## config.mk

```make
export PLATFORM = asap7
export DESIGN_NAME = speed_table_writer
export DESIGN_NICKNAME = d
export VERILOG_FILES = /design/src/rtl/speed_table_writer.sv
export SDC_FILE = /design/constraint.sdc
export NUM_CORES = 1
export LEC_CHECK = 0
export ABC_CLOCK_PERIOD_IN_PS = 330
export BUFFER_PORTS_ARGS = -buffer_cell BUFx4_ASAP7_75t_R
export CORE_MARGIN = 0.75
export CORE_UTILIZATION = 25
export CORNER = TC
export CTS_CLUSTER_SIZE = 20
export DETAILED_ROUTE_END_ITERATION = 16
export PLACE_DENSITY = 0.52
export SYNTH_ARGS = -nofsm -noshare
export SYNTH_HDL_FRONTEND = slang
export SYNTH_SLANG_ARGS = --single-unit
```

## constraint.sdc

```tcl
# times in ps, capacitances in fF
create_clock -name CLOCK_50 -period 330 [get_ports CLOCK_50]
set_input_delay 16.5 -clock CLOCK_50 [delete_from_list [all_inputs] [get_ports CLOCK_50]]
set_output_delay 16.5 -clock CLOCK_50 [all_outputs]
set_load 5 [all_outputs]
```

## src/rtl/speed_table_writer.sv

```systemverilog
// Debounced KEY press captures SW into the next table slot, then reads it back and
// reports done (match) or a sticky error (mismatch); write pointer wraps and sets full.
module speed_table_writer #(
   parameter int ADDR_W          = 3,
   parameter int DATA_W          = 8,
   parameter int DEBOUNCE_CYCLES = 500000
) (
   input  logic              CLOCK_50,
   input  logic              reset,
   input  logic              KEY_N,
   input  logic [DATA_W-1:0] SW,
   output logic [ADDR_W-1:0] mem_addr,
   output logic [DATA_W-1:0] mem_data,
   output logic              mem_wren,
   input  logic [DATA_W-1:0] mem_q,
   output logic              busy,
   output logic              done,
   output logic              error,
   output logic              full,
   output logic [ADDR_W-1:0] wr_ptr
);

   localparam int                CNT_W    = $clog2(DEBOUNCE_CYCLES);
   localparam logic [CNT_W-1:0]  CNT_LAST = CNT_W'(DEBOUNCE_CYCLES - 1);

   typedef enum logic [1:0] {
      S_IDLE,
      S_WRITE,
      S_READ,
      S_CHECK
   } state_e;

   state_e              state_q, state_d;
   logic                key_meta_q, key_sync_q;
   logic                key_db_q, key_db_d, key_db_prev_q;
   logic [CNT_W-1:0]    cnt_q, cnt_d;
   logic                press_event;
   logic [DATA_W-1:0]   data_q, data_d;
   logic [ADDR_W-1:0]   wr_ptr_q, wr_ptr_d;
   logic                done_q, done_d;
   logic                error_q, error_d;
   logic                full_q, full_d;
   logic                match;

   // Debounced level only follows the synced key after DEBOUNCE_CYCLES unbroken cycles of disagreement.
   always_comb begin
      // NOTE: every combinational output gets a default first, so no path can leave it unassigned and infer a latch.
      cnt_d    = '0;
      key_db_d = key_db_q;
      if (key_sync_q != key_db_q) begin
         if (cnt_q == CNT_LAST) begin
            key_db_d = key_sync_q;
         end else begin
            cnt_d = cnt_q + CNT_W'(1);
         end
      end
   end

   assign press_event = key_db_prev_q && !key_db_q;
   assign match       = (mem_q == data_q);

   always_comb begin
      state_d = state_q;
      case (state_q)
         S_IDLE:  if (press_event) state_d = S_WRITE;
         S_WRITE: state_d = S_READ;
         S_READ:  state_d = S_CHECK;
         S_CHECK: state_d = S_IDLE;
         default: state_d = S_IDLE;
      endcase
   end

   always_comb begin
      mem_wren = (state_q == S_WRITE);
      busy     = (state_q != S_IDLE);
   end

   // Presses arriving while busy are simply ignored: data is only latched from IDLE.
   always_comb begin
      data_d   = data_q;
      wr_ptr_d = wr_ptr_q;
      done_d   = 1'b0;
      error_d  = error_q;
      full_d   = full_q;
      if (state_q == S_IDLE && press_event) begin
         data_d = SW;
      end
      if (state_q == S_CHECK) begin
         if (match) begin
            done_d   = 1'b1;
            wr_ptr_d = wr_ptr_q + ADDR_W'(1);
            if (wr_ptr_q == '1) full_d = 1'b1;
         end else begin
            error_d = 1'b1;
         end
      end
   end

   // NOTE: the table RAM lives outside this block and is never cleared; only pointer, flags and FSM restart.
   always_ff @(posedge CLOCK_50) begin
      if (reset) begin
         state_q       <= S_IDLE;
         key_meta_q    <= 1'b1;
         key_sync_q    <= 1'b1;
         key_db_q      <= 1'b1;
         key_db_prev_q <= 1'b1;
         cnt_q         <= '0;
         data_q        <= '0;
         wr_ptr_q      <= '0;
         done_q        <= 1'b0;
         error_q       <= 1'b0;
         full_q        <= 1'b0;
      end else begin
         // NOTE: non-blocking updates so every register samples pre-edge values, like real flops.
         state_q       <= state_d;
         key_meta_q    <= KEY_N;
         key_sync_q    <= key_meta_q;
         key_db_q      <= key_db_d;
         key_db_prev_q <= key_db_q;
         cnt_q         <= cnt_d;
         data_q        <= data_d;
         wr_ptr_q      <= wr_ptr_d;
         done_q        <= done_d;
         error_q       <= error_d;
         full_q        <= full_d;
      end
   end

   assign mem_addr = wr_ptr_q;
   assign mem_data = data_q;
   assign wr_ptr   = wr_ptr_q;
   assign done     = done_q;
   assign error    = error_q;
   assign full     = full_q;

endmodule

```

## asap7_excerpts/config.mk

```make
# From asap7/config.mk (excerpt)
# The design's config.mk overrides what is set with ?=.
export DONT_USE_CELLS          = *x1p*_ASAP7* *xp*_ASAP7*
export DONT_USE_CELLS          += SDF* ICG*
export MIN_ROUTING_LAYER       ?= M2
export MIN_CLK_ROUTING_LAYER   ?= M4
export MAX_ROUTING_LAYER       ?= M7
```

## asap7_excerpts/tech.lef

```lef
# From asap7/lef/asap7_tech_1x_201209.lef (excerpt)
LAYER M1
  TYPE ROUTING ;
  DIRECTION VERTICAL ;
  PITCH 0.036 ;
  WIDTH 0.018 ;
END M1
LAYER M2
  TYPE ROUTING ;
  DIRECTION HORIZONTAL ;
  WIDTH 0.018 ;
  PITCH 0.045 0.036 ;
END M2
LAYER M3
  TYPE ROUTING ;
  DIRECTION VERTICAL ;
  PITCH 0.036 ;
  WIDTH 0.018 ;
END M3
LAYER M4
  TYPE ROUTING ;
  DIRECTION HORIZONTAL ;
  PITCH 0.048 ;
  WIDTH 0.024 ;
END M4
LAYER M5
  TYPE ROUTING ;
  DIRECTION VERTICAL ;
  PITCH 0.048 ;
  WIDTH 0.024 ;
END M5
LAYER M6
  TYPE ROUTING ;
  DIRECTION HORIZONTAL ;
  PITCH 0.064 ;
  WIDTH 0.032 ;
END M6
LAYER M7
  TYPE ROUTING ;
  DIRECTION VERTICAL ;
  PITCH 0.064 ;
  WIDTH 0.032 ;
  TYPE ROUTING ;
  DIRECTION VERTICAL ;
END M7
# From asap7/lef/asap7sc7p5t_28_R_1x_220121a.lef (excerpt)
SITE asap7sc7p5t
  CLASS CORE ;
  SIZE 0.054 BY 0.270 ;
END asap7sc7p5t
```

## asap7_excerpts/setRC.tcl

```tcl
# From asap7/setRC.tcl (excerpt)
# Resistance in kohm and capacitance in fF, per um of wire. Final timing uses extracted values instead.
set_layer_rc -layer M2 -resistance 4.62311E-02 -capacitance 1.84542E-01
set_layer_rc -layer M3 -resistance 3.63251E-02 -capacitance 1.53955E-01
set_layer_rc -layer M4 -resistance 2.03083E-02 -capacitance 1.89434E-01
set_layer_rc -layer M5 -resistance 1.93005E-02 -capacitance 1.71593E-01
set_layer_rc -layer M6 -resistance 1.18619E-02 -capacitance 1.76146E-01
set_layer_rc -layer M7 -resistance 1.25311E-02 -capacitance 1.47030E-01
set_wire_rc -signal -resistance 3.23151E-02 -capacitance 1.73323E-01
set_wire_rc -clock -resistance 5.13971E-02 -capacitance 1.44549E-01
```

## asap7_excerpts/cells.lib

```liberty
/* Excerpt of the cell library that the flow read, with its values unchanged. Cells: for some kinds
   of gate, the type with the most instances after synthesis of run 1. Some cells of the worst setup
   path after layout of run 1 are included. Delay tables are given for some arcs of that path, cut
   to the rows and columns near its slews and loads. Units and nominal conditions, the same in each
   file, are given once. Everything else is left out. */
/* asap7/lib/NLDM/asap7sc7p5t_AO_RVT_TT_nldm_211120.lib.gz */
library (asap7sc7p5t_AO_RVT_TT_nldm_211120) {
  delay_model : table_lookup;
  capacitive_load_unit (1,ff);
  leakage_power_unit : "1pW";
  time_unit : "1ps";
  voltage_unit : "1V";
  nom_temperature : 25;
  nom_voltage : 0.7;
  operating_conditions (PVT_0P7V_25C) {
    process : 1;
    temperature : 25;
    voltage : 0.7;
  }
  lu_table_template (delay_template_7x7_x1) {
    variable_1 : input_net_transition;
    variable_2 : total_output_net_capacitance;
  }
  cell (AOI211x1_ASAP7_75t_R) {
    area : 0.17496;
    pin (Y) {
      direction : output;
      function : "(!A1 * !B * !C) + (!A2 * !B * !C)";
      timing () {
        related_pin : "A2";
        timing_sense : negative_unate;
        timing_type : combinational;
        cell_rise (delay_template_7x7_x1) {
          index_1 ("10, 20");
          index_2 ("0.72, 1.44");
          values ( \
            "14.4455, 18.7541", \
            "16.4811, 20.8567" \
          );
        }
      }
    }
    pin (A1) {
      direction : input;
      capacitance : 0.821352;
      rise_capacitance : 0.813361;
      fall_capacitance : 0.821352;
    }
    pin (A2) {
      direction : input;
      capacitance : 0.905058;
      rise_capacitance : 0.889274;
      fall_capacitance : 0.905058;
    }
    pin (B) {
      direction : input;
      capacitance : 0.880672;
      rise_capacitance : 0.866963;
      fall_capacitance : 0.880672;
    }
    pin (C) {
      direction : input;
      capacitance : 0.96419;
      rise_capacitance : 0.96419;
      fall_capacitance : 0.96351;
    }
  }
}
/* asap7/lib/NLDM/asap7sc7p5t_INVBUF_RVT_TT_nldm_220122.lib.gz */
library (asap7sc7p5t_INVBUF_RVT_TT_nldm_211120) {
  cell (INVx1_ASAP7_75t_R) {
    area : 0.04374;
    leakage_power () {
      value : 51.1588;
    }
    pin (Y) {
      direction : output;
      function : "!A";
    }
    pin (A) {
      direction : input;
      capacitance : 0.619928;
      rise_capacitance : 0.619928;
      fall_capacitance : 0.619647;
    }
  }
}
/* asap7/lib/NLDM/asap7sc7p5t_SEQ_RVT_TT_nldm_220123.lib */
library (asap7sc7p5t_SEQ_RVT_TT_nldm_220123) {
  lu_table_template (delay_template_7x7) {
    variable_1 : input_net_transition;
    variable_2 : total_output_net_capacitance;
  }
  cell (DFFHQNx1_ASAP7_75t_R) {
    area : 0.2916;
    leakage_power () {
      value : 229.737;
    }
    pin (QN) {
      direction : output;
      function : "IQN";
      timing () {
        related_pin : "CLK";
        timing_sense : non_unate;
        timing_type : rising_edge;
        cell_fall (delay_template_7x7) {
          index_1 ("10, 20, 40");
          index_2 ("2.88, 5.76, 11.52");
          values ( \
            "60.6831, 73.1098, 93.7363", \
            "63.9543, 76.3841, 97.0178", \
            "69.5821, 82.014, 102.663" \
          );
        }
      }
    }
    pin (CLK) {
      direction : input;
      capacitance : 0.474736;
      rise_capacitance : 0.474467;
      fall_capacitance : 0.474736;
    }
    pin (D) {
      direction : input;
      capacitance : 0.558822;
      rise_capacitance : 0.558822;
      fall_capacitance : 0.555706;
    }
    ff (IQN,IQNN) {
      clocked_on : "CLK";
      next_state : "!D";
    }
  }
}
/* asap7/lib/NLDM/asap7sc7p5t_SIMPLE_RVT_TT_nldm_211120.lib.gz */
library (asap7sc7p5t_SIMPLE_RVT_TT_nldm_211120) {
  lu_table_template (delay_template_7x7_x1) {
    variable_1 : input_net_transition;
    variable_2 : total_output_net_capacitance;
  }
  cell (NAND2x1_ASAP7_75t_R) {
    area : 0.08748;
    leakage_power () {
      value : 91.2355;
    }
    pin (Y) {
      direction : output;
      function : "(!A) + (!B)";
    }
    pin (A) {
      direction : input;
      capacitance : 0.990183;
      rise_capacitance : 0.990183;
      fall_capacitance : 0.953971;
    }
    pin (B) {
      direction : input;
      capacitance : 0.990331;
      rise_capacitance : 0.988843;
      fall_capacitance : 0.990331;
    }
  }
  cell (NOR2x1_ASAP7_75t_R) {
    area : 0.08748;
    leakage_power () {
      value : 82.0628;
    }
    pin (Y) {
      direction : output;
      function : "(!A * !B)";
    }
    pin (A) {
      direction : input;
      capacitance : 1.00136;
      rise_capacitance : 0.963743;
      fall_capacitance : 1.00136;
    }
    pin (B) {
      direction : input;
      capacitance : 1.01718;
      rise_capacitance : 1.01718;
      fall_capacitance : 1.01471;
    }
  }
  cell (OR3x1_ASAP7_75t_R) {
    area : 0.08748;
    pin (Y) {
      direction : output;
      function : "(A) + (B) + (C)";
      timing () {
        related_pin : "B";
        timing_sense : positive_unate;
        timing_type : combinational;
        cell_fall (delay_template_7x7_x1) {
          index_1 ("40, 80, 160");
          index_2 ("0.72, 1.44, 2.88");
          values ( \
            "35.4464, 39.0772, 45.0603", \
            "42.1911, 46.0072, 52.2006", \
            "52.2049, 56.285, 62.7755" \
          );
        }
      }
    }
    pin (A) {
      direction : input;
      capacitance : 0.591509;
      rise_capacitance : 0.591509;
      fall_capacitance : 0.589412;
    }
    pin (B) {
      direction : input;
      capacitance : 0.553062;
      rise_capacitance : 0.541743;
      fall_capacitance : 0.553062;
    }
    pin (C) {
      direction : input;
      capacitance : 0.553348;
      rise_capacitance : 0.540973;
      fall_capacitance : 0.553348;
    }
  }
  cell (OR4x1_ASAP7_75t_R) {
    area : 0.10206;
    pin (Y) {
      direction : output;
      function : "(A) + (B) + (C) + (D)";
      timing () {
        related_pin : "B";
        timing_sense : positive_unate;
        timing_type : combinational;
        cell_fall (delay_template_7x7_x1) {
          index_1 ("40, 80");
          index_2 ("2.88, 5.76, 11.52, 23.04");
          values ( \
            "52.866, 63.899, 83.5631, 121.275", \
            "60.4896, 71.8317, 91.7006, 129.451" \
          );
        }
      }
    }
    pin (A) {
      direction : input;
      capacitance : 0.596175;
      rise_capacitance : 0.596175;
      fall_capacitance : 0.592498;
    }
    pin (B) {
      direction : input;
      capacitance : 0.551855;
      rise_capacitance : 0.541074;
      fall_capacitance : 0.551855;
    }
    pin (C) {
      direction : input;
      capacitance : 0.547777;
      rise_capacitance : 0.537029;
      fall_capacitance : 0.547777;
    }
    pin (D) {
      direction : input;
      capacitance : 0.567232;
      rise_capacitance : 0.554792;
      fall_capacitance : 0.567232;
    }
  }
  cell (OR5x1_ASAP7_75t_R) {
    area : 0.11664;
    pin (Y) {
      direction : output;
      function : "(A) + (B) + (C) + (D) + (E)";
      timing () {
        related_pin : "A";
        timing_sense : positive_unate;
        timing_type : combinational;
        cell_fall (delay_template_7x7_x1) {
          index_1 ("20, 40, 80");
          index_2 ("2.88, 5.76");
          values ( \
            "51.4692, 63.3391", \
            "56.6735, 68.7139", \
            "66.1094, 78.1715" \
          );
        }
      }
    }
    pin (A) {
      direction : input;
      capacitance : 0.516661;
      rise_capacitance : 0.516661;
      fall_capacitance : 0.515297;
    }
    pin (B) {
      direction : input;
      capacitance : 0.469667;
      rise_capacitance : 0.458156;
      fall_capacitance : 0.469667;
    }
    pin (C) {
      direction : input;
      capacitance : 0.468006;
      rise_capacitance : 0.456165;
      fall_capacitance : 0.468006;
    }
    pin (D) {
      direction : input;
      capacitance : 0.468636;
      rise_capacitance : 0.457041;
      fall_capacitance : 0.468636;
    }
    pin (E) {
      direction : input;
      capacitance : 0.505944;
      rise_capacitance : 0.493509;
      fall_capacitance : 0.505944;
    }
  }
  cell (XNOR2x2_ASAP7_75t_R) {
    area : 0.16038;
    leakage_power () {
      value : 236.537;
    }
    pin (Y) {
      direction : output;
      function : "(A * B) + (!A * !B)";
    }
    pin (A) {
      direction : input;
      capacitance : 0.972655;
      rise_capacitance : 0.968393;
      fall_capacitance : 0.972655;
    }
    pin (B) {
      direction : input;
      capacitance : 0.940348;
      rise_capacitance : 0.940348;
      fall_capacitance : 0.83577;
    }
  }
}
```

Yosys cells after proc, flatten, opt, wreduce, memory -nomap -nowiden --
Index checks and enable logic that the tools add are counted.
Storage, ports and cells: bits in registers 39, input port bits 19, logic and storage cells 38, output and inout bits 19
Cells by class: reductions and logical operators 11, multiplexer cells 3, add/sub/neg operators 2, bitwise operators 3, eq/ne operators 8
Operator list (number):
- $add 19x1->19 const B | 1
- $eq 19x19->1 const B | 1
- $eq 8x8->1 | 1
- $pmux 2 s4 | 1
- $reduce_and 2->1 | 3
- $eq 2x2->1 const B | 2
- $add 3x1->3 const B | 1
- $eq 3x3->1 const B | 1
- $not 1->1 | 3
- $reduce_and 3->1 | 1
- $reduce_or 3->1 | 1
- $eq 2x1->1 const B | 1
- $logic_and 1x1->1 | 2
- $logic_not 2->1 | 1
- $mux 2 | 1
- $ne 2x2->1 const B | 1
- $reduce_bool 2->1 | 1
- $reduce_or 2->1 | 1
- $logic_not 1->1 | 1
- $mux 1 | 1
- $ne 1x1->1 | 1

Logic depth before layout (Yosys ltp) --
Gate-level depths: netlist of run 1.
depth after elaboration 4, depth in mapped cells 7, gate-level depth less buffers 4

Worst setup path after synthesis of run 1 --
OpenSTA, ideal clock, no wires.
path type reg2reg, start reg cnt_q[0], end reg cnt_q[14], setup slack 69.9 ps, period minus slack after synthesis 260.1 ps, arrival time 239.5 ps, buffers on the path 1, stages on the path, launching flop included 6, required time 309.4 ps, setup time 20.6 ps, cells stage by stage DFFHQNx1 OR5x1 BUFx6f OR5x1 OA21x2 NOR3x2
Between the ends: longest elaborated chain between the ends 2, elaborated cells between the ends (all ways) 3, those cells by class 1 x add/sub; 1 x eq/ne; 1 x reduce/logical
RTL lines:
- start, declared | RTL line 36 | logic [CNT_W-1:0] cnt_q, cnt_d;
- start signal, assigned | RTL line 120 | cnt_q <= cnt_d;
- parallel branches: the longest is 2 deep, another holds $add 19x1->19
Parallel ways; which one is timed is not known. A chain may end at the register's enable or synchronous reset.

Final worst setup path of run 1 --
start reg cnt_q[0], end reg cnt_q[17]
Same word-level chain as after synthesis.

Cells and area after synthesis of run 1, for the excerpt's cell types --
Cells by type:
- DFFHQNx1 | number 39, total area 11.372 µm²
- INVx1 | number 27, total area 1.181 µm²
- NAND2x1 | number 19, total area 1.662 µm²
- NOR2x1 | number 18, total area 1.575 µm²
- XNOR2x2 | number 13, total area 2.085 µm²
- OR5x1 | number 9, total area 1.050 µm²
- OR3x1 | number 9, total area 0.787 µm²
- OR4x1 | number 7, total area 0.714 µm²
- AOI211x1 | number 3, total area 0.525 µm²
- types not in the excerpt (22) | number 70, total area 8.631 µm²
- total | number 214, total area 29.583 µm²

Slew, load and delay along the final worst setup path of run 1 --
Loads are pin plus wire capacitance. Wire resistance can move a delay away from a plain table lookup.
Launch: path type reg2reg, launch clock arrival 54.8 ps
Arc by arc:
- DFFHQNx1 | timing arc CLK -> QN, transitions rise -> fall, wire delay to the input 0.0 ps, input transition 22.0 ps, load capacitance 4.05 fF, cell delay 69.5 ps
- OR5x1 | timing arc A -> Y, transitions fall -> fall, wire delay to the input 0.2 ps, input transition 44.0 ps, load capacitance 4.08 fF, cell delay 62.3 ps
- OR4x1 | timing arc B -> Y, transitions fall -> fall, wire delay to the input 0.8 ps, input transition 41.8 ps, load capacitance 9.11 fF, cell delay 75.0 ps
- OR3x1 | timing arc B -> Y, transitions fall -> fall, wire delay to the input 1.2 ps, input transition 74.5 ps, load capacitance 1.01 fF, cell delay 42.8 ps
- AOI211x1 | timing arc A2 -> Y, transitions fall -> rise, wire delay to the input 0.1 ps, input transition 15.3 ps, load capacitance 0.62 fF, cell delay 14.9 ps
End of the path: arrival time 321.5 ps, required time 371.2 ps, setup slack 49.7 ps

==> impl_metrics.py, run 1 <==
metrics = {
    "drt": {
        "ant_nets": 0,
        "dr.pass1.iters": 3,
        "routed-wl-m4_um": 21,
        "wl_per_cell_um": 1.42,
        "vias": 1887,
        "drc": 0,
        "top_layer": "M5",
        "m2_length_um": 212,
        "wl_m3_um": 213,
        "finalWirelength_um": 480,
        "drt-initial-drc-count": 47,
        "viasPerCell": 5.58,
    },
    "setup_path": {
        "path_delay_family": "simple AND/OR/NAND/NOR gates",
        "slowest_delay_ps": 75,
        "cp-start-kind": "flip-flop",
        "cp.required_ps": 371,
        "cp-end-kind": "flip-flop",
        "cp_data_arrival_time_ps": 321,
        "cp_num_buf_inv": 0,
        "ff2ff_setup_slack_ps": 50,
        "critPathMaxFanout": 9,
        "crit_type": "flip-flop to flip-flop",
        "slowest_stage": "OR4x1",
        "crit_chain": "OR5x1 > OR4x1 > OR3x1 > AOI211x1",
    },
    "timing": {
        "maxSlewHeadroom": 0.582,
        "skew_ps": 3.55,
        "drv_slew": 0,
        "tightestPinTransition_ps": 134,
        "fmax_ghz": 3.57,
        "tns_ps": 0,
        "finalSetupViolCount": 0,
        "post-route-period-util": 0.849,
        "rsz0062_at_grt": "false",
        "setup_slack_ps": 49.7,
        "layout_min_cycle_time_ps": 280,
        "hold_ws_ps": 0.297,
        "finalHoldViolCount": 0,
    },
    "final_layout": {
        "layout_common_cells": "42 x BUFx4, 39 x DFFHQNx1, 27 x INVx1, 19 x NAND2x1, 18 x NOR2x1",
        "fin_nets": 277,
        "drive_gt1_frac": 0.395,
        "syn2layout_area_growth_pct": 22.6,
        "layout_commonest_cell": "BUFx4",
        "final_core_util": 0.309,
        "diodes": 0,
    },
    "synthesis": {
        "yosysWarnings": 1,
        "synth_fp_nets": 233,
        "synthCells": 214,
        "ys_seq_elements": 39,
        "synthDistinctLibCells": 31,
        "syn_avg_cell_area_um2": 0.138,
        "yosysSeqAreaShare": 0.384,
        "syn_area_um2": 29.6,
    },
    "min_path": {
        "min-delay-path-class": "input port to flip-flop",
    },
    "placed_design": {
        "placement.io_buffers": 37,
        "gp_congestion": 0.529,
        "pre_cts_slack_ps": 52.1,
        "dp_hpwl_um": 368,
    },
    "floorplanning": {
        "design.portCount": 38,
        "die_h_um": 12.4,
        "core-area_um2": 117,
        "rows": 40,
        "die_x_um": 12.4,
        "die-area_um2": 153,
        "initial_core_util": 0.252,
    },
    "run_status": {
        "status": "finished, final reports clean",
    },
    "global_route": {
        "grt_pass1_vias": 1901,
        "grt.total_usage": 0.0401,
        "grt_pass1_wl_um": 808,
        "grt_max_degree": 18,
        "overflow": 0,
    },
    "clocking": {
        "clock_tree.buffer_depth": 2,
        "clk_pin_slew_ps": 22,
        "clock_latency_ps": 56,
        "cts_sinks": 39,
        "cts_tree": "built",
        "postCtsSetupBuffers": 0,
        "cts_resized": 0,
        "cts_buffers": 5,
        "cts_htree_levels": 2,
        "clock_tree.root_cell": "BUFx4",
    },
    "job": {
        "drv_cap": 0,
    },
    "power": {
        "p_clk_frac": 0.365,
        "pwr-share-comb": 0.071,
        "p_leak_nw": 32.7,
        "p_int_mw": 0.196,
        "p_per_area_nw_per_um2": 6830,
        "peakVddDrop_mv": 2.04,
        "switching_share": 0.210,
        "seq_power_share": 0.564,
        "switching_power_mw": 0.0520,
    },
}
[final cells by class]
class | instances | area, µm²
clock buffers | 7 | 0.831
fillers | 541 | 81.0
inverters | 27 | 1.18
multi-input cells | 136 | 15.9
flip-flops and latches | 39 | 11.4
well taps | 80 | 2.33
repair buffers | 49 | 4.68
[sequential cells by signal (all words and copies together), names as in the netlist]
| signal | cells |
|---|---|
| cnt_q | 19 |
| done | 1 |
| error | 1 |
| full | 1 |
| key_db_prev_q | 1 |
| key_db_q | 1 |
| key_meta_q | 1 |
| key_sync_q | 1 |
| mem_addr | 3 |
| mem_data | 8 |
| state_q | 2 |
[synth_stat cells (all sizes together)]
cell type  number  area (µm²)
AND2            1      0.0875
AND3            4       0.350
AND4            4       0.408
AND5            2       0.233
AO21            2       0.175
AO31            3       0.700
AOI21           2       0.233
AOI211          3       0.525
BUF            12        1.17
DFFHQN         39        11.4
INV            27        1.18
NAND2          19        1.66
NOR2           19        1.72
NOR3            3       0.612
OA21            4       0.408
OA211           8       0.933
OAI21           6       0.700
OR2             6       0.554
OR3             9       0.787
OR4             8       0.831
OR5             9        1.05
XNOR2          16        2.61
XOR2            8        1.28
[timing repair]
| action | 4_1_cts | 5_1_grt |
|---|---|---|
| endpoints found under the hold margin | 13 | 0 |
| setup endpoints to repair | 0 | 0 |
| hold buffers | 10 | 0 |
[power groups by stage]
stage | logic [mW] | registers [mW] | clock network, mW
finish | 0.0177 | 0.140 | 0.0904
global route | 0.0185 | 0.140 | 0.0963
detailed placement | 0.0158 | 0.146 | 0
CTS | 0.0178 | 0.140 | 0.0925
floorplan | 0.00905 | 0.146 | 0
global placement | 0.0158 | 0.146 | 0
[final timing paths]
| check | from | to | cells past startpoint |
|---|---|---|---|
| setup / recovery | cnt_q[0] | cnt_q[17] | 4 |
| hold reg to reg | key_meta_q | key_sync_q | 1 |
| hold / removal | reset | error | 3 |
| setup reg to reg | cnt_q[0] | cnt_q[17] | 4 |
[worst reg2reg max path: stages, from the launching register on]
cell and delay [ps]:
DFFHQNx1 69, OR5x1 62, OR4x1 76, OR3x1 44, AOI211x1 15
[cells by family (layout without fill, tap and decap cells)]
kind of cell           count (synthesis)  after routing  share of synthesized area
AO/OA/AOI/OAI                         28             28                      0.124
XOR/XNOR                              24             24                      0.132
buffers and inverters                 39             83                     0.0793
flip-flops                            39             39                      0.384
AND/OR/NAND/NOR                       84             84                      0.280
[per-layer routing]
metal / vias up / global-route usage
M1: 798 / -
M2: 982 / 0.0947
M3: 70 / 0.0739
M4: 37 / 0.0113
M5: 0 / 0.0166
M6: 0 / 0
M7: - / 0
[through the flow]
step                total power, mW  area, µm²  instances
floorplan                     0.155       29.6        214
finish                        0.248       36.3        338
detailed placement            0.161       34.7        321
global route                  0.254       36.3        338
global placement              0.161       34.7        321
CTS                           0.250       36.3        338
Note: power is estimated with default switching activity, not from simulation.
==> inputs of run 2 (changes only) <==
Settings changed: ABC_CLOCK_PERIOD_IN_PS 330 to 270.
Clock period 330 ps to 270 ps, I/O delays scaled along.
==> run 2 against run 1 <==
  * Clock power grew 23%
  * Fmax grew 7.5%
  * Global-route usage grew 0.33 points
  * Non-clock buffer count grew 23
  * Worst hold slack gained 8.9 ps
  * Via count grew 5.3%
  * Largest power group unchanged
  * Flip-flop and latch count is the same
  * Clock skew grew 0.35 ps
  * Sequential share of layout area shrank 1.7 points
  * Sequential power grew 22%
  * Critical path depth grew 1
==> impl_metrics.py, run 2 (synthesis gave the netlist of run 1 again) <==
metrics = {
    "placed_design": {
        "dp_hpwl_um": 406,
        "dp.cells": 342,
        "gp_congestion": 0.555,
        "place_area_um2": 36.7,
        "placement.io_buffers": 37,
    },
    "setup_path": {
        "cp_data_arrival_time_ps": 304,
        "cp.required_ps": 313,
        "critPathMaxFanout": 10,
        "cp-start-kind": "flip-flop",
        "cp-end-kind": "flip-flop",
        "crit_type": "flip-flop to flip-flop",
    },
    "drt": {
        "routed-wl-m4_um": 20,
        "drt-initial-drc-count": 55,
        "drc": 0,
        "wl_per_cell_um": 1.44,
        "finalWirelength_um": 521,
        "ant_nets": 0,
        "dr.pass1.iters": 3,
        "wl_m3_um": 246,
        "vias": 1987,
        "m2_length_um": 214,
        "viasPerCell": 5.50,
    },
    "global_route": {
        "overflow": 0,
        "grt_pass1_wl_um": 853,
        "grt_max_degree": 17,
        "grt_pass1_vias": 1995,
        "grt.total_usage": 0.0434,
    },
    "final_layout": {
        "regMostFlops": "cnt_q",
        "layout_commonest_cell": "BUFx4",
        "fill_cells": 540,
        "syn2layout_area_growth_pct": 29.7,
        "fin_nets": 300,
        "drive_gt1_frac": 0.445,
        "final_core_util": 0.327,
        "largest_register_ffs": 19,
        "fin_area_um2": 38.4,
        "layout_common_cells": "42 x BUFx4, 39 x DFFHQNx1, 27 x INVx1, 21 x BUFx3, 19 x NAND2x1",
        "stdcell_count": 361,
        "diodes": 0,
    },
    "power": {
        "total_power_mw": 0.305,
        "p_int_mw": 0.240,
        "p_leak_nw": 37.5,
        "p_per_area_nw_per_um2": 7940,
        "peakVddDrop_mv": 2.50,
        "seq_power_share": 0.560,
        "pwr-share-comb": 0.076,
        "p_clk_frac": 0.364,
        "switching_power_mw": 0.0644,
        "switching_share": 0.211,
    },
    "job": {
        "drv_cap": 0,
    },
    "timing": {
        "drv_slew": 0,
        "finalHoldViolCount": 0,
        "layout_min_cycle_time_ps": 261,
        "tns_ps": 0,
        "fmax_ghz": 3.84,
        "tightestPinTransition_ps": 94.6,
        "rsz0062_at_grt": "false",
        "finalSetupViolCount": 0,
        "skew_ps": 3.90,
        "maxSlewHeadroom": 0.704,
        "post-route-period-util": 0.966,
    },
    "clocking": {
        "clock_latency_ps": 56,
        "cts_sinks": 39,
        "cts_buffers": 5,
        "postCtsSetupBuffers": 0,
        "clock_tree.root_cell": "BUFx4",
        "clock_tree.buffer_depth": 2,
        "cts_htree_levels": 2,
        "clk_pin_slew_ps": 24,
        "cts_tree": "built",
    },
    "floorplanning": {
        "die-area_um2": 153,
        "die_h_um": 12.4,
        "rows": 40,
        "core-area_um2": 117,
        "die_x_um": 12.4,
        "design.portCount": 38,
        "initial_core_util": 0.252,
    },
    "run_status": {
        "status": "finished, final reports clean",
    },
    "min_path": {
        "min-delay-path-class": "input port to flip-flop",
    },
}
## run 2: final timing paths
check                   from         end  slack, ps  cells after the start
setup / recovery    cnt_q[3]   cnt_q[14]          9                      5
hold / removal         reset    key_db_q          9                      3
setup reg to reg    cnt_q[3]   cnt_q[14]          9                      5
hold reg to reg   key_meta_q  key_sync_q         47                      1
## run 2: per-layer routing
layer,vias up,part of all wire,global-route usage
M3,61,0.47,0.0834
M4,40,0.038,0.0111
M5,0,0.073,0.0215
M6,0,0,0
M2,1040,0.41,0.0966
M1,846,-,-
M7,-,0,0
## run 2: timing repair
action                    in CTS  in global routing
gates resized for setup        0                  0
hold endpoints to repair      15                  1
hold buffers                  11                  1
## run 2: metrics by stage
step	hold slack (ps)	worst slack (ps)
after floorplan	23.6	9.94
after global placement	42.8	11.2
after detailed placement	43.3	9.84
after CTS	1.01	10.9
after global routing	7.60	5.18
final	9.18	9.28
## run 2: worst max-delay path, stage by stage (launching register included)
cell	delay, ps
DFFHQNx1	57
OR5x1	60
BUFx6f	28
OR5x1	54
OA21x2	33
NOR3x2	13
## run 2: layout make-up
cell class              count  area [µm²]  share of cell area
inverters                  27        1.18              0.0308
flip-flops and latches     39        11.4               0.296
multi-input cells         136        15.9               0.414
well taps                  80        2.33              0.0608
repair buffers             72        6.78               0.177
clock buffers               7       0.831              0.0217
## run 2: power groups by stage
stage / clock, mW / sequential [mW] / combinational (mW)
detailed placement: 0 / 0.178 / 0.0203
global placement: 0 / 0.178 / 0.0202
floorplan: 0 / 0.178 / 0.0111
finish: 0.111 / 0.171 / 0.0231
global route: 0.120 / 0.170 / 0.0241
CTS: 0.114 / 0.171 / 0.0231
==> inputs of run 3 (changes only) <==
--- a/config.mk
+++ b/config.mk
@@ -11,6 +11,6 @@
 export CORE_UTILIZATION = 25
 export CORNER = TC
-export CTS_CLUSTER_SIZE = 20
 export DETAILED_ROUTE_END_ITERATION = 16
+export HOLD_SLACK_MARGIN = 15.0
 export PLACE_DENSITY = 0.52
 export SYNTH_ARGS = -nofsm -noshare
==> constraint.sdc (replaced) <==
# times in ps, capacitances in fF
create_clock -name CLOCK_50 -period 270 [get_ports CLOCK_50]
set_input_delay 0 -clock CLOCK_50 [delete_from_list [all_inputs] [get_ports CLOCK_50]]
set_output_delay 0 -clock CLOCK_50 [all_outputs]
set_load 5 [all_outputs]
==> run 3 against run 2 <==
  * Sequential share of layout area shrank 1.2 points
  * Die area did not move
  * Flip-flop and latch count unchanged
  * Sequential power about the same
  * Setup slack worse by 0.24 ps
  * Via count increased by 6.4%
  * Clock-buffer cell count is the same
  * Worst hold slack better by 8.1 ps
  * Register-to-register slack about the same
  * Critical endpoint unchanged
==> impl_metrics.py, run 3 (synthesis gave the netlist of run 1 again) <==
metrics = {
    "drt": {
        "top_layer": "M5",
        "drt-initial-drc-count": 51,
        "viasPerCell": 5.52,
        "wl_per_cell_um": 1.41,
        "drc": 0,
        "ant_nets": 0,
        "routed-wl-m4_um": 23,
        "wl_m3_um": 258,
        "vias": 2115,
        "finalWirelength_um": 539,
        "m2_length_um": 217,
        "dr.pass1.iters": 3,
    },
    "setup_path": {
        "slowest_delay_ps": 60,
        "cp_data_arrival_time_ps": 304,
        "critPathMaxFanout": 10,
        "rr_startpoint": "cnt_q[3]",
        "path_common_cell": "OR5x1",
        "slowest_stage": "OR5x1",
        "cp.required_ps": 313,
        "setup.worst_path.start": "cnt_q[3]",
        "crit_chain": "OR5x1 > BUFx6f > OR5x1 > OA21x2 > NOR3x2",
        "cp-end-kind": "flip-flop",
        "cp-start-kind": "flip-flop",
        "crit_type": "flip-flop to flip-flop",
    },
    "final_layout": {
        "drive_gt1_frac": 0.485,
        "layout_common_cells": "42 x BUFx4, 39 x DFFHQNx1, 34 x BUFx2, 27 x INVx1, 21 x BUFx3",
        "diodes": 0,
        "layout_commonest_cell": "BUFx4",
        "largest_register_ffs": 19,
        "syn2layout_area_growth_pct": 35.1,
        "regMostFlops": "cnt_q",
        "fin_nets": 322,
        "stdcell_count": 383,
        "fill_cells": 538,
    },
    "placed_design": {
        "dp.cells": 342,
        "placement.io_buffers": 37,
        "gp_congestion": 0.555,
        "dp_hpwl_um": 406,
    },
    "timing": {
        "tightestPinTransition_ps": 93.7,
        "fmax_ghz": 3.83,
        "post-route-period-util": 0.967,
        "skew_ps": 4.08,
        "finalSetupViolCount": 0,
        "layout_min_cycle_time_ps": 261,
        "rsz0062_at_grt": "false",
        "maxSlewHeadroom": 0.707,
        "tns_ps": 0,
        "drv_slew": 0,
        "finalHoldViolCount": 0,
    },
    "min_path": {
        "min-delay-path-class": "input port to flip-flop",
        "hold_path.startpoint": "mem_q[7]",
    },
    "power": {
        "p_leak_nw": 39.7,
        "p_per_area_nw_per_um2": 7700,
        "peakVddDrop_mv": 2.50,
    },
    "floorplanning": {
        "initial_core_util": 0.252,
        "rows": 40,
        "die-area_um2": 153,
        "core-area_um2": 117,
        "design.portCount": 38,
        "die_h_um": 12.4,
        "die_x_um": 12.4,
    },
    "clocking": {
        "cts_sinks": 39,
        "clock_tree.buffer_depth": 2,
        "clk_pin_slew_ps": 24,
        "clock_latency_ps": 56,
        "postCtsSetupBuffers": 0,
        "cts_tree": "built",
        "cts_htree_levels": 2,
        "cts_resized": 0,
        "cts_buffers": 5,
        "clock_tree.root_cell": "BUFx4",
    },
    "job": {
        "drv_cap": 0,
    },
    "global_route": {
        "grt.total_usage": 0.0451,
        "grt_pass1_vias": 2134,
        "overflow": 0,
        "grt_pass1_wl_um": 893,
        "grt_max_degree": 17,
    },
    "run_status": {
        "status": "finished, final reports clean",
    },
}
-- run 3: cell types whose count changed in the layout (fill, tap and decap cells not counted), sizes merged --
cell | previous run | this run
BUF | 79 | 101
-- run 3: metal layers --
layer	track usage	vias up
M7	0	-
M6	0	0
M5	0.0221	0
M4	0.0111	40
M3	0.0891	73
M2	0.0983	1112
M1	-	890
-- run 3: critical path: cells and delay by family (launching register included) --
family	cells	cell delay [ps]
and+or+nand+nor	3	128
buffers and inverters	1	28
DFF	1	57
AOI/OAI and AO/OA	1	33
-- run 3: worst paths after layout --
path	end	slack, ps	cells after the start
worst min register to register	key_sync_q	47	1
worst max register to register	cnt_q[14]	9	5
worst min-delay path	mem_addr[2]	17	5
worst max-delay path	cnt_q[14]	9	5
-- run 3: power by group --
group          switching (mW)  total, mW  internal, mW
clock network          0.0551      0.111        0.0558
logic                 0.00972     0.0261        0.0164
registers            0.000287      0.171         0.170
total                  0.0651      0.308         0.242
-- run 3: timing repair --
item / in CTS / in global routing
setup endpoints to repair: 0 / 0
endpoints found under the hold margin: 19 / 0
hold buffers: 34 / 0
-- run 3: stage by stage --
| stage | hold WS, ps | instance area (µm²) | power (mW) | setup WS [ps] | utilization |
|---|---|---|---|---|---|
| final | 17.3 | 40.0 | 0.308 | 9.04 | 0.341 |
| after global routing | 18.1 | 40.0 | 0.317 | 5.18 | 0.341 |
| after CTS | 16.4 | 40.0 | 0.311 | 10.9 | 0.341 |
| after detailed placement | 29.8 | 36.7 | 0.198 | 9.84 | 0.313 |
| after global placement | 29.3 | 36.7 | 0.198 | 11.2 | 0.313 |
| after floorplan | 10.1 | 29.6 | 0.189 | 9.94 | - |
-- run 3: layout make-up --
cell class | instances | area [µm²] | area share
flip-flops and latches | 39 | 11.4 | 0.285
clock buffers | 7 | 0.831 | 0.0208
multi-input cells | 136 | 15.9 | 0.397
inverters | 27 | 1.18 | 0.0296
repair buffers | 94 | 8.38 | 0.210
well taps | 80 | 2.33 | 0.0584
